<file path="src/rtl/encap_result_uart_if.sv">
// Read-port bundle between encap_result_uart (master) and the encap C0/C1/K stores (slave).
// Each store returns the addressed 32-bit word one cycle after its read enable.
interface encap_result_uart_if #(
    parameter int C0_AW = 5
);
    logic              rd_C0;
    logic [C0_AW-1:0]  C0_addr;
    logic [31:0]       C0_out;
    logic              rd_C1;
    logic [2:0]        C1_addr;
    logic [31:0]       C1_out;
    logic              rd_K;
    logic [2:0]        K_addr;
    logic [31:0]       K_out;

    modport master (
        output rd_C0, C0_addr, rd_C1, C1_addr, rd_K, K_addr,
        input  C0_out, C1_out, K_out
    );

    modport slave (
        input  rd_C0, C0_addr, rd_C1, C1_addr, rd_K, K_addr,
        output C0_out, C1_out, K_out
    );
endinterface

</file>
<file path="src/rtl/encap_result_uart.sv">
// encap_result_uart: drains C0, C1 and K after encapsulation and streams them MSB byte
// first over an 8N1 UART. The next word is fetched while the last byte of the current
// word is on the line, so bytes leave back-to-back.
// Optional build macro ENCAP_UART_FRAME_EN: wraps the payload as 0xA5, payload, XOR checksum.
module encap_result_uart #(
    parameter int parameter_set = 1,
    parameter int CLOCK_FPGA    = 100000000,
    parameter int BAUD_RATE     = 115200
) (
    input  logic                 clk,
    input  logic                 rst,
    input  logic                 done,
    encap_result_uart_if.master  mem,
    output logic                 uart_tx,
    output logic                 busy,
    output logic                 tx_done
);
    localparam int m            = (parameter_set == 1) ? 12 : 13;
    localparam int t            = (parameter_set == 1) ? 64 : (parameter_set == 2) ? 96 :
                                  (parameter_set == 4) ? 119 : 128;
    localparam int C0_WORDS     = (m * t + 31) / 32;
    localparam int C0_AW        = $clog2(C0_WORDS);
    localparam int CLKS_PER_BIT = CLOCK_FPGA / BAUD_RATE;
    localparam int BW           = $clog2(CLKS_PER_BIT);
    localparam logic [C0_AW-1:0] C0_LAST   = C0_AW'(C0_WORDS - 1);
    localparam logic [BW-1:0]    BAUD_LAST = BW'(CLKS_PER_BIT - 1);

    typedef enum logic [2:0] {
        ST_IDLE, ST_SYNC, ST_REQ, ST_WAIT, ST_LATCH, ST_SEND, ST_CSUM, ST_FINISH
    } state_t;

    localparam logic [1:0] SEC_C0 = 2'd0;
    localparam logic [1:0] SEC_C1 = 2'd1;
    localparam logic [1:0] SEC_K  = 2'd2;

`ifdef ENCAP_UART_FRAME_EN
    localparam state_t ST_FIRST = ST_SYNC;
    localparam state_t ST_TAIL  = ST_CSUM;
`else
    localparam state_t ST_FIRST = ST_REQ;
    localparam state_t ST_TAIL  = ST_FINISH;
`endif

    state_t             state_r, state_next_s;
    logic [1:0]         sect_r, sect_next_s;
    logic [C0_AW-1:0]   c0_addr_r;
    logic [2:0]         c1_addr_r, k_addr_r;
    logic [31:0]        word_r, rd_data_s;
    logic [1:0]         byte_sel_r;
    logic               done_q_r, start_s, sect_last_s, word_end_s;
    logic               rd_c0_r, rd_c1_r, rd_k_r, rd_c0_d_s, rd_c1_d_s, rd_k_d_s;
    logic               busy_r, tx_done_r, uart_tx_r;
    logic               tx_active_r, frame_end_s, load_s, byte_avail_s;
    logic [3:0]         bit_idx_r;
    logic [BW-1:0]      baud_cnt_r;
    logic [9:0]         frame_r;
    logic [7:0]         byte_data_s;
`ifdef ENCAP_UART_FRAME_EN
    logic [7:0]         csum_r;
`endif

    assign start_s     = done & ~done_q_r;
    assign frame_end_s = tx_active_r & (bit_idx_r == 4'd9) & (baud_cnt_r == BAUD_LAST);
    assign load_s      = byte_avail_s & (~tx_active_r | frame_end_s);
    assign word_end_s  = (state_r == ST_SEND) & load_s & (byte_sel_r == 2'd3);

    assign mem.rd_C0   = rd_c0_r;
    assign mem.C0_addr = c0_addr_r;
    assign mem.rd_C1   = rd_c1_r;
    assign mem.C1_addr = c1_addr_r;
    assign mem.rd_K    = rd_k_r;
    assign mem.K_addr  = k_addr_r;
    assign uart_tx     = uart_tx_r;
    assign busy        = busy_r;
    assign tx_done     = tx_done_r;

    // Last word of the current section and the read data of that section
    always_comb begin
        case (sect_r)
            SEC_C0:  begin sect_last_s = (c0_addr_r == C0_LAST); rd_data_s = mem.C0_out; end
            SEC_C1:  begin sect_last_s = (c1_addr_r == 3'd7);    rd_data_s = mem.C1_out; end
            SEC_K:   begin sect_last_s = (k_addr_r == 3'd7);     rd_data_s = mem.K_out;  end
            default: begin sect_last_s = 1'b1;                   rd_data_s = 32'h0;      end
        endcase
    end

    // State register, section pointer and done edge detector
    always_ff @(posedge clk or negedge rst) begin
        if (!rst) begin
            state_r  <= ST_IDLE;
            sect_r   <= SEC_C0;
            done_q_r <= 1'b0;
        end else begin
            state_r  <= state_next_s;
            sect_r   <= sect_next_s;
            done_q_r <= done;
        end
    end

    // Next-state logic: fetch/send loop over C0, C1, K
    always_comb begin
        state_next_s = state_r;
        sect_next_s  = sect_r;
        case (state_r)
            ST_IDLE: begin
                if (start_s) begin
                    state_next_s = ST_FIRST;
                    sect_next_s  = SEC_C0;
                end else begin
                    state_next_s = ST_IDLE;
                end
            end
`ifdef ENCAP_UART_FRAME_EN
            ST_SYNC:  state_next_s = load_s ? ST_REQ : ST_SYNC;
            ST_CSUM:  state_next_s = load_s ? ST_FINISH : ST_CSUM;
`endif
            ST_REQ:   state_next_s = ST_WAIT;
            ST_WAIT:  state_next_s = ST_LATCH;
            ST_LATCH: state_next_s = ST_SEND;
            ST_SEND: begin
                if (word_end_s && sect_last_s && (sect_r == SEC_K)) begin
                    state_next_s = ST_TAIL;
                    sect_next_s  = SEC_C0;
                end else if (word_end_s && sect_last_s) begin
                    state_next_s = ST_REQ;
                    sect_next_s  = sect_r + 2'd1;
                end else if (word_end_s) begin
                    state_next_s = ST_REQ;
                end else begin
                    state_next_s = ST_SEND;
                end
            end
            ST_FINISH: state_next_s = frame_end_s ? ST_IDLE : ST_FINISH;
            default:   state_next_s = ST_IDLE;
        endcase
    end

    // Output decode: byte offered to the transmitter and next-cycle read enables
    always_comb begin
        byte_avail_s = 1'b0;
        byte_data_s  = 8'h00;
        case (state_r)
            ST_SEND: begin
                byte_avail_s = 1'b1;
                case (byte_sel_r)
                    2'd0:    byte_data_s = word_r[31:24];
                    2'd1:    byte_data_s = word_r[23:16];
                    2'd2:    byte_data_s = word_r[15:8];
                    default: byte_data_s = word_r[7:0];
                endcase
            end
`ifdef ENCAP_UART_FRAME_EN
            ST_SYNC: begin byte_avail_s = 1'b1; byte_data_s = 8'hA5;  end
            ST_CSUM: begin byte_avail_s = 1'b1; byte_data_s = csum_r; end
`endif
            default: begin byte_avail_s = 1'b0; byte_data_s = 8'h00; end
        endcase
        rd_c0_d_s = (state_next_s == ST_REQ) & (sect_next_s == SEC_C0);
        rd_c1_d_s = (state_next_s == ST_REQ) & (sect_next_s == SEC_C1);
        rd_k_d_s  = (state_next_s == ST_REQ) & (sect_next_s == SEC_K);
    end

    // Registered read enables, high only during REQ
    always_ff @(posedge clk or negedge rst) begin
        if (!rst) begin
            rd_c0_r <= 1'b0;
            rd_c1_r <= 1'b0;
            rd_k_r  <= 1'b0;
        end else begin
            rd_c0_r <= rd_c0_d_s;
            rd_c1_r <= rd_c1_d_s;
            rd_k_r  <= rd_k_d_s;
        end
    end

    // Word addresses, captured word and byte pointer; a section's address returns to 0 when it ends
    always_ff @(posedge clk or negedge rst) begin
        if (!rst) begin
            c0_addr_r  <= {C0_AW{1'b0}};
            c1_addr_r  <= 3'd0;
            k_addr_r   <= 3'd0;
            word_r     <= 32'h0;
            byte_sel_r <= 2'd0;
        end else if ((state_r == ST_IDLE) && start_s) begin
            c0_addr_r  <= {C0_AW{1'b0}};
            c1_addr_r  <= 3'd0;
            k_addr_r   <= 3'd0;
            byte_sel_r <= 2'd0;
        end else if (state_r == ST_LATCH) begin
            word_r     <= rd_data_s;
            byte_sel_r <= 2'd0;
        end else if ((state_r == ST_SEND) && load_s) begin
            byte_sel_r <= byte_sel_r + 2'd1;
            if (word_end_s) begin
                case (sect_r)
                    SEC_C0:  c0_addr_r <= sect_last_s ? {C0_AW{1'b0}} : c0_addr_r + {{(C0_AW-1){1'b0}}, 1'b1};
                    SEC_C1:  c1_addr_r <= sect_last_s ? 3'd0 : c1_addr_r + 3'd1;
                    SEC_K:   k_addr_r  <= sect_last_s ? 3'd0 : k_addr_r + 3'd1;
                    default: c0_addr_r <= {C0_AW{1'b0}};
                endcase
            end
        end
    end

`ifdef ENCAP_UART_FRAME_EN
    // Running XOR of every payload byte handed to the transmitter
    always_ff @(posedge clk or negedge rst) begin
        if (!rst) begin
            csum_r <= 8'h00;
        end else if ((state_r == ST_IDLE) && start_s) begin
            csum_r <= 8'h00;
        end else if ((state_r == ST_SEND) && load_s) begin
            csum_r <= csum_r ^ byte_data_s;
        end
    end
`endif

    // 8N1 transmitter: loads a new frame in the last cycle of the previous stop bit
    always_ff @(posedge clk or negedge rst) begin
        if (!rst) begin
            tx_active_r <= 1'b0;
            frame_r     <= 10'h3FF;
            bit_idx_r   <= 4'd0;
            baud_cnt_r  <= {BW{1'b0}};
            uart_tx_r   <= 1'b1;
        end else if (load_s) begin
            tx_active_r <= 1'b1;
            frame_r     <= {1'b1, byte_data_s, 1'b0};
            bit_idx_r   <= 4'd0;
            baud_cnt_r  <= {BW{1'b0}};
            uart_tx_r   <= 1'b0;
        end else if (tx_active_r && (baud_cnt_r == BAUD_LAST)) begin
            baud_cnt_r <= {BW{1'b0}};
            if (bit_idx_r == 4'd9) begin
                tx_active_r <= 1'b0;
                uart_tx_r   <= 1'b1;
            end else begin
                bit_idx_r <= bit_idx_r + 4'd1;
                frame_r   <= {1'b1, frame_r[9:1]};
                uart_tx_r <= frame_r[1];
            end
        end else if (tx_active_r) begin
            baud_cnt_r <= baud_cnt_r + {{(BW-1){1'b0}}, 1'b1};
        end else begin
            uart_tx_r <= 1'b1;
        end
    end

    // busy spans start edge to end of last stop bit; tx_done pulses as busy falls
    always_ff @(posedge clk or negedge rst) begin
        if (!rst) begin
            busy_r    <= 1'b0;
            tx_done_r <= 1'b0;
        end else begin
            tx_done_r <= (state_r == ST_FINISH) & frame_end_s;
            if ((state_r == ST_IDLE) && start_s) begin
                busy_r <= 1'b1;
            end else if ((state_r == ST_FINISH) && frame_end_s) begin
                busy_r <= 1'b0;
            end else begin
                busy_r <= busy_r;
            end
        end
    end
endmodule

</file>
<file path="src/flat_wrapper.sv">
// flat-port wrapper written by rule: the top's interface ports become plain ports
module encap_result_uart_flat 
#(
    parameter int parameter_set = 1,
    parameter int CLOCK_FPGA    = 100000000,
    parameter int BAUD_RATE     = 115200
)
  (clk, rst, done, uart_tx, busy, tx_done, mem_rd_C0, mem_C0_addr, mem_rd_C1, mem_C1_addr, mem_rd_K, mem_K_addr, mem_C0_out, mem_C1_out, mem_K_out);
  encap_result_uart_if #(.C0_AW(5)) mem_i ();
  input  logic clk;
  input  logic rst;
  input  logic done;
  output logic uart_tx;
  output logic busy;
  output logic tx_done;
  output wire logic [$bits(mem_i.rd_C0)-1:0] mem_rd_C0;
  output wire logic [$bits(mem_i.C0_addr)-1:0] mem_C0_addr;
  output wire logic [$bits(mem_i.rd_C1)-1:0] mem_rd_C1;
  output wire logic [$bits(mem_i.C1_addr)-1:0] mem_C1_addr;
  output wire logic [$bits(mem_i.rd_K)-1:0] mem_rd_K;
  output wire logic [$bits(mem_i.K_addr)-1:0] mem_K_addr;
  input wire logic [$bits(mem_i.C0_out)-1:0] mem_C0_out;
  input wire logic [$bits(mem_i.C1_out)-1:0] mem_C1_out;
  input wire logic [$bits(mem_i.K_out)-1:0] mem_K_out;
  assign mem_rd_C0 = mem_i.rd_C0;
  assign mem_C0_addr = mem_i.C0_addr;
  assign mem_rd_C1 = mem_i.rd_C1;
  assign mem_C1_addr = mem_i.C1_addr;
  assign mem_rd_K = mem_i.rd_K;
  assign mem_K_addr = mem_i.K_addr;
  assign mem_i.C0_out = mem_C0_out;
  assign mem_i.C1_out = mem_C1_out;
  assign mem_i.K_out = mem_K_out;
  encap_result_uart #(.parameter_set(parameter_set), .CLOCK_FPGA(CLOCK_FPGA), .BAUD_RATE(BAUD_RATE)) u_core (.clk(clk), .rst(rst), .done(done), .mem(mem_i), .uart_tx(uart_tx), .busy(busy), .tx_done(tx_done));
endmodule
</file>
<file path="config.mk">
export PLATFORM = ihp-sg13g2
export DESIGN_NAME = encap_result_uart_flat
export DESIGN_NICKNAME = d
export VERILOG_FILES = /design/src/rtl/encap_result_uart_if.sv /design/src/rtl/encap_result_uart.sv /design/src/flat_wrapper.sv
export SDC_FILE = /design/constraint.sdc
export NUM_CORES = 1
export LEC_CHECK = 0
export ABC_AREA = 1
export BUFFER_PORTS_ARGS = -buffer_cell sg13g2_buf_4
export CORE_ASPECT_RATIO = 1.2
export CORE_UTILIZATION = 25
export CTS_CLUSTER_DIAMETER = 40
export DETAILED_ROUTE_END_ITERATION = 7
export PLACE_DENSITY_LB_ADDON = 0.05
export SLEW_MARGIN = 20
export SYNTH_ARGS = -nofsm -noshare
export SYNTH_HDL_FRONTEND = slang
export SYNTH_SLANG_ARGS = --single-unit
</file>
<file path="constraint.sdc">
create_clock -name clk -period 1.9 [get_ports clk]
set_input_delay 0.285 -clock clk [delete_from_list [all_inputs] [get_ports clk]]
set_output_delay 0.285 -clock clk [all_outputs]
set_load 0.01 [all_outputs]
</file>
After elaboration in Yosys (flattened, before gate mapping). Cells that the tools add are included.

Bits in registers: 82. Output and inout bits: 17. Word-level logic and storage cells: 141.

Eq/ne operators: 22. Reduce and logical (&&, ||, !) cells: 26. Multiplexer cells: 54. Add/sub/neg operators: 7. Bitwise operators: 14.

Operators by type and width (count): $pmux 32 s3 (1); $mux 10 (6); $mux 3 (16); $mux 5 (5); $pmux 8 s3 (1); $pmux 3 s6 (1); $eq 3x3->1 const B (5); $mux 2 (7); $reduce_bool 2->1 (7); $mux 4 (3); $reduce_and 4->1 (3); $add 10x1->10 const B (1); $and 1x1->1 (10); $eq 10x10->1 const B (1); $mux 1 (10); $pmux 5 s2 (1); $eq 3x2->1 const B (3); $eq 2x2->1 const B (4); $mux 8 (1); $add 3x1->3 const B (2); $eq 2x1->1 const B (3); $logic_and 1x1->1 (6); $logic_not 2->1 (3); $reduce_and 2->1 (3); 15 further kinds (20).

Longest topological paths before layout.
Word-level depth: 13. Depth in mapped cells: 14. Gate-level depth less buffers: 13.

Least setup slack after synthesis. OpenSTA, ideal clock, no wires.

Kind: register to register. Start: register u_core.tx_active_r. End: register u_core.baud_cnt_r[4]. Setup time: 0.127 ns. Data arrival time: 1.062 ns. Data required time: 1.773 ns. Stages on the path, launching flop included: 14. Setup slack: 0.711 ns. Buffers on the path: 3. Path through: dfrbpq_1 -> buf_16 -> nand2_2 -> nor2_2 -> nand2_2 -> nor3_2 -> nor2b_2 -> nor2_1 -> buf_4 -> nor2_1 -> nand2_1 -> buf_8 -> nand3_1 -> a22oi_1.

Cells in the longest elaborated chain, start to end: 5.

Ends and longest elaborated chain: start: declaration (line encap_result_uart.sv:53) `logic tx_active_r, frame_end_s, load_s, byte_avail_s;`; start signal: assignment (line encap_result_uart.sv:221) `tx_active_r <= 1'b0;`; start signal: assignment (line encap_result_uart.sv:227) `tx_active_r <= 1'b1;`; start signal: assignment (line encap_result_uart.sv:235) `tx_active_r <= 1'b0;`; $and 1x1->1 (2 in a row) (line encap_result_uart.sv:63) `assign frame_end_s = tx_active_r & (bit_idx_r == 4'd9) & (baud_cnt_r == BAUD_LAST);`; $or 1x1->1 (line encap_result_uart.sv:64) `assign load_s = byte_avail_s & (~tx_active_r | frame_end_s);`; $and 1x1->1 (line encap_result_uart.sv:64); $reduce_bool 3->1 (no source line) / $mux 10 (equally long branches); end signal: assignment (line encap_result_uart.sv:224) `baud_cnt_r <= {BW{1'b0}};`; end signal: assignment (line encap_result_uart.sv:230) `baud_cnt_r <= {BW{1'b0}};`; end signal: assignment (line encap_result_uart.sv:233) `baud_cnt_r <= {BW{1'b0}};`; end: declaration (line encap_result_uart.sv:55) `logic [BW-1:0] baud_cnt_r;`.

Several ways; a longest one is shown, not always the timed one. A chain may end at the register's enable or synchronous reset.

Final worst setup path.
Start: register u_core.tx_active_r. End: register u_core.frame_r[4].

Cells in the longest elaborated chain, start to end: 6.

Ends and longest elaborated chain: $and 1x1->1 (2 in a row) (line encap_result_uart.sv:63); $or 1x1->1 (line encap_result_uart.sv:64); $and 1x1->1 (line encap_result_uart.sv:64); $ne 2x1->1 (no source line) / $reduce_bool 2->1 (equally long branches); $reduce_and 2->1 (no source line); end signal: assignment (line encap_result_uart.sv:228) `frame_r <= {1'b1, byte_data_s, 1'b0};`; end signal: assignment (line encap_result_uart.sv:239) `frame_r <= {1'b1, frame_r[9:1]};`; end: declaration (line encap_result_uart.sv:56) `logic [9:0] frame_r;`.

Several ways; a longest one is shown, not always the timed one.

==> impl_metrics.xml <==
<?xml version="1.0" encoding="UTF-8"?>
<metrics>
  <group name="run_status">
    <metric name="outcome" unit="">finished with violations</metric>
    <metric name="violated_checks" unit="">fanout limit</metric>
  </group>
  <group name="critical_path">
    <metric name="crit_path_end_kind" unit="">register</metric>
    <metric name="worst-path-max-fanout" unit="">8</metric>
    <metric name="worstReg2RegStart" unit="">u_core.tx_active_r$_DFFE_PN0P_</metric>
    <metric name="timing.reg2reg.worst_path_depth" unit="">10</metric>
    <metric name="rr_endpoint" unit="">u_core.frame_r[4]$_DFFE_PN1P_</metric>
    <metric name="arrival" unit="ns">1.64</metric>
    <metric name="critical_path_source_type" unit="">register</metric>
    <metric name="r2r_setup_slack" unit="ns">0.44</metric>
    <metric name="crit_type" unit="">register to register</metric>
    <metric name="crit_required" unit="ns">2.08</metric>
  </group>
  <group name="clock_network">
    <metric name="clock_sink_count" unit="">80</metric>
    <metric name="cts.repair_timing.setup_buffer_count" unit="">0</metric>
    <metric name="htreeDepth" unit="">4</metric>
    <metric name="reg_clk_slew_reported_paths" unit="ns">0.03</metric>
    <metric name="worstSkewPairLatency" unit="ns">0.30</metric>
    <metric name="root_buffer" unit="">buf_8</metric>
    <metric name="tritoncts" unit="">done</metric>
    <metric name="cts_hold_repair.buffers" unit="">0</metric>
    <metric name="post_cts_resized" unit="">0</metric>
    <metric name="cts_buffers" unit="">17</metric>
    <metric name="bufs_on_longest_clock_path" unit="">2</metric>
  </group>
  <group name="min_path">
    <metric name="hold_path_end" unit="">u_core.done_q_r$_DFF_PN0_</metric>
    <metric name="hold_path.class" unit="">input pin to register</metric>
    <metric name="whs_path_depth" unit="">1</metric>
    <metric name="holdCritStartpoint" unit="">done</metric>
  </group>
  <group name="power">
    <metric name="switching_share" unit="%">14.5</metric>
    <metric name="powerDensity" unit="mW/mm2">412</metric>
    <metric name="power.leakage" unit="nW">1320</metric>
    <metric name="power.combinational.fraction" unit="%">4.5</metric>
    <metric name="vdd.ir_drop.worst" unit="V">0.00419</metric>
    <metric name="psw" unit="mW">0.615</metric>
    <metric name="share_seq_of_total_power" unit="%">53.3</metric>
    <metric name="share_clk_of_total_power" unit="%">42.2</metric>
    <metric name="intPower" unit="mW">3.64</metric>
  </group>
  <group name="timing">
    <metric name="timing.final.hold_violations" unit="">0</metric>
    <metric name="timing.slew.headroom" unit="%">81.4</metric>
    <metric name="timing.final.crit_period" unit="ns">1.46</metric>
    <metric name="clock_skew" unit="ns">0.00315</metric>
    <metric name="final.setup.tns" unit="ns">0</metric>
    <metric name="slew_violations" unit="">0</metric>
    <metric name="finalSetupViolations" unit="">0</metric>
    <metric name="hold_ws" unit="ns">0.0794</metric>
    <metric name="post-route-period-util" unit="%">76.8</metric>
    <metric name="timing.fmax" unit="GHz">0.685</metric>
    <metric name="pins_over_their_fanout_limit" unit="">1</metric>
    <metric name="grt_setup_unrepaired" unit="">no</metric>
    <metric name="tightest_slew" unit="ns">0.467</metric>
  </group>
  <group name="logic_synthesis">
    <metric name="synth_area_leader_cell" unit="">dfrbpq_1</metric>
    <metric name="ys_ff_latch" unit="">80</metric>
    <metric name="syn-num-nets" unit="">609</metric>
    <metric name="synth.top_cell.area_share" unit="%">50.3</metric>
    <metric name="syn_avg_cell_area" unit="um2">15.3</metric>
    <metric name="syn-cell-area" unit="mm2">0.00779</metric>
    <metric name="synthDistinctLibCells" unit="">33</metric>
    <metric name="synth-warning-count" unit="">1</metric>
    <metric name="postSynth.topFlopCell" unit="">dfrbpq_1</metric>
    <metric name="synth_cells" unit="">510</metric>
    <metric name="synth.yosys.seq_area_share" unit="%">50.3</metric>
    <metric name="synth.top_cells.by_area" unit="">dfrbpq_1 50%, a22oi_1 9.1%, inv_1 4.8%, a21oi_1 4.5%, o21ai_1 4.3%</metric>
  </group>
  <group name="die">
    <metric name="ios" unit="">116</metric>
    <metric name="standard_cell_rows" unit="">50</metric>
    <metric name="coreArea" unit="mm2">0.0304</metric>
    <metric name="die_w" unit="um">196</metric>
    <metric name="die_height" unit="um">228</metric>
    <metric name="initial_util" unit="%">25.6</metric>
    <metric name="floorplan.tapcells" unit="">0</metric>
    <metric name="die_area" unit="mm2">0.0448</metric>
  </group>
  <group name="detailed_routing">
    <metric name="route.metal3.wl" unit="mm">9.29</metric>
    <metric name="routed-via-count" unit="">3949</metric>
    <metric name="wl_metal2" unit="mm">10.6</metric>
    <metric name="remaining_drc_errors" unit="">0</metric>
    <metric name="routed_wire_length_per_instance" unit="um">30.1</metric>
    <metric name="drt-initial-drc-count" unit="">152</metric>
    <metric name="detail-route-antenna-nets" unit="">0</metric>
    <metric name="wirelength" unit="mm">20.1</metric>
    <metric name="firstDrtPassIters" unit="">4</metric>
    <metric name="routed-wl-metal4" unit="um">175</metric>
    <metric name="route.detailed.vias_per_inst" unit="">5.92</metric>
  </group>
  <group name="finish">
    <metric name="antennaDiodeCount" unit="">0</metric>
    <metric name="most-common-layout-cells" unit="">115 x buf_4, 80 x dfrbpq_1, 68 x inv_1</metric>
    <metric name="syn2layout_area_growth" unit="%">32.5</metric>
    <metric name="fraction_of_final_layout_cells_sized_beyond_drive_strength_1" unit="%">26.5</metric>
    <metric name="stdcell_area" unit="mm2">0.0103</metric>
    <metric name="mostFrequentLayoutCell" unit="">buf_4</metric>
    <metric name="nets" unit="">768</metric>
  </group>
  <group name="grt">
    <metric name="global_route.usage.metal4" unit="%">0</metric>
    <metric name="grtUsageTotal" unit="%">6.23</metric>
    <metric name="antenna_found_initial" unit="">0</metric>
    <metric name="first_global_vias" unit="">4336</metric>
    <metric name="grt_first_pass_wirelength" unit="mm">30.8</metric>
    <metric name="global_route.usage.metal2" unit="%">15.2</metric>
    <metric name="globalRoute.busiestLayer" unit="">Metal2</metric>
    <metric name="grt_start_max_net_pins" unit="">17</metric>
    <metric name="gr-usage-metal3" unit="%">10.3</metric>
    <metric name="global_route.overflow_total" unit="">0</metric>
  </group>
  <group name="placement">
    <metric name="detailed_place_hpwl" unit="mm">16.4</metric>
    <metric name="numPortBuffers" unit="">115</metric>
    <metric name="dpl_cell_area" unit="mm2">0.00957</metric>
    <metric name="finalWeightedCongestion" unit="">0.557</metric>
  </group>
  <group name="run">
    <metric name="max_cap_violations" unit="">0</metric>
  </group>
</metrics>
## Yosys cell counts (2+ instances only)
| cell | number |
|---|---|
| inv_1 | 68 |
| a21oi_1 | 39 |
| dfrbpq_1 | 80 |
| buf_2 | 2 |
| nor2_2 | 7 |
| a221oi_1 | 12 |
| nor2b_1 | 14 |
| buf_4 | 3 |
| a22oi_1 | 65 |
| inv_4 | 2 |
| nor3_1 | 8 |
| nor3_2 | 5 |
| inv_2 | 6 |
| a21oi_2 | 2 |
| xnor2_1 | 4 |
| nor2_1 | 36 |
| nand3_1 | 18 |
| and2_1 | 6 |
| buf_1 | 18 |
| nor2b_2 | 4 |
| nand4_1 | 4 |
| nand2_1 | 45 |
| o21ai_1 | 37 |
| nand2b_1 | 4 |
| nand2_2 | 13 |
## area by class of cell
type / count / area (um2)
sequential: 80 / 3920
timing repair buffer: 165 / 2040
inverter: 77 / 454
fill: 2004 / 20100
clock buffer: 17 / 749
multi-input combinational: 328 / 3150
## power by group through the flow
| stage | sequential (mW) | clock, mW | combinational [mW] |
|---|---|---|---|
| after floorplan | 2.28 | 0 | 0.0409 |
| after global placement | 2.28 | 0 | 0.193 |
| after detailed placement | 2.29 | 0 | 0.194 |
| after CTS | 2.27 | 1.84 | 0.195 |
| after global routing | 2.27 | 1.91 | 0.211 |
| final | 2.27 | 1.79 | 0.191 |
## kinds of logic (layout without fill, tap and decap cells)
group | count (synthesis) | after routing | synth area share [%]
XOR/XNOR | 4 | 4 | 0.746
AND/OR/NAND/NOR | 168 | 168 | 19.0
flip-flops | 80 | 80 | 50.3
buffers and inverters | 102 | 259 | 9.18
AO/OA/AOI/OAI | 156 | 156 | 20.7
## worst max-delay path, cell delays in order (launching register included)
cell and delay, ns:
dfrbpq_1 0.32, inv_8 0.06, nor2_2 0.07, nand4_1 0.12
nor2_1 0.09, inv_2 0.06, nor2_1 0.21, nor2_2 0.11
inv_2 0.04, buf_1 0.17, o21ai_1 0.09
## how the worst max path moves through the flow
stage                                        start                          endpoint  slack, ns
floorplan           u_core.tx_active_r$_DFFE_PN0P_  u_core.baud_cnt_r[4]$_DFFE_PN0P_       0.71
global placement    u_core.tx_active_r$_DFFE_PN0P_         u_core.mem.rd_K$_DFF_PN0_       0.44
detailed placement  u_core.tx_active_r$_DFFE_PN0P_         u_core.mem.rd_K$_DFF_PN0_       0.43
CTS                 u_core.tx_active_r$_DFFE_PN0P_     u_core.frame_r[4]$_DFFE_PN1P_       0.42
global route        u_core.tx_active_r$_DFFE_PN0P_         u_core.mem.rd_K$_DFF_PN0_       0.30
finish              u_core.tx_active_r$_DFFE_PN0P_     u_core.frame_r[4]$_DFFE_PN1P_       0.44
## layer usage
layer,up-vias,share of wire [%]
Metal5,-,0
Metal4,0,0.87
Metal3,40,46
Metal2,1776,53
Metal1,2133,-
## registers in the layout (all words and copies together), names as in the netlist, 2 cells and up
| signal | flops |
|---|---|
| u_core.frame_r | 8 |
| u_core.mem.K_addr | 3 |
| u_core.mem.C1_addr | 3 |
| u_core.state_r | 3 |
| u_core.baud_cnt_r | 10 |
| u_core.bit_idx_r | 4 |
| u_core.byte_sel_r | 2 |
| u_core.sect_r | 2 |
| u_core.word_r | 32 |
| u_core.mem.C0_addr | 5 |
## per-stage QoR
| step | power, mW | utilization, % | std cells | worst slack [ns] |
|---|---|---|---|---|
| 3_5_place_dp | 2.48 | 31.5 | 650 | 0.431 |
| 5_1_grt | 4.39 | 33.9 | 667 | 0.303 |
| 3_3_place_gp | 2.48 | 31.5 | 650 | 0.438 |
| 4_1_cts | 4.30 | 33.9 | 667 | 0.418 |
| 6_report | 4.25 | 33.9 | 667 | 0.441 |
| 2_1_floorplan | 2.32 | - | 510 | 0.711 |
(Power assumes the default switching activity.)
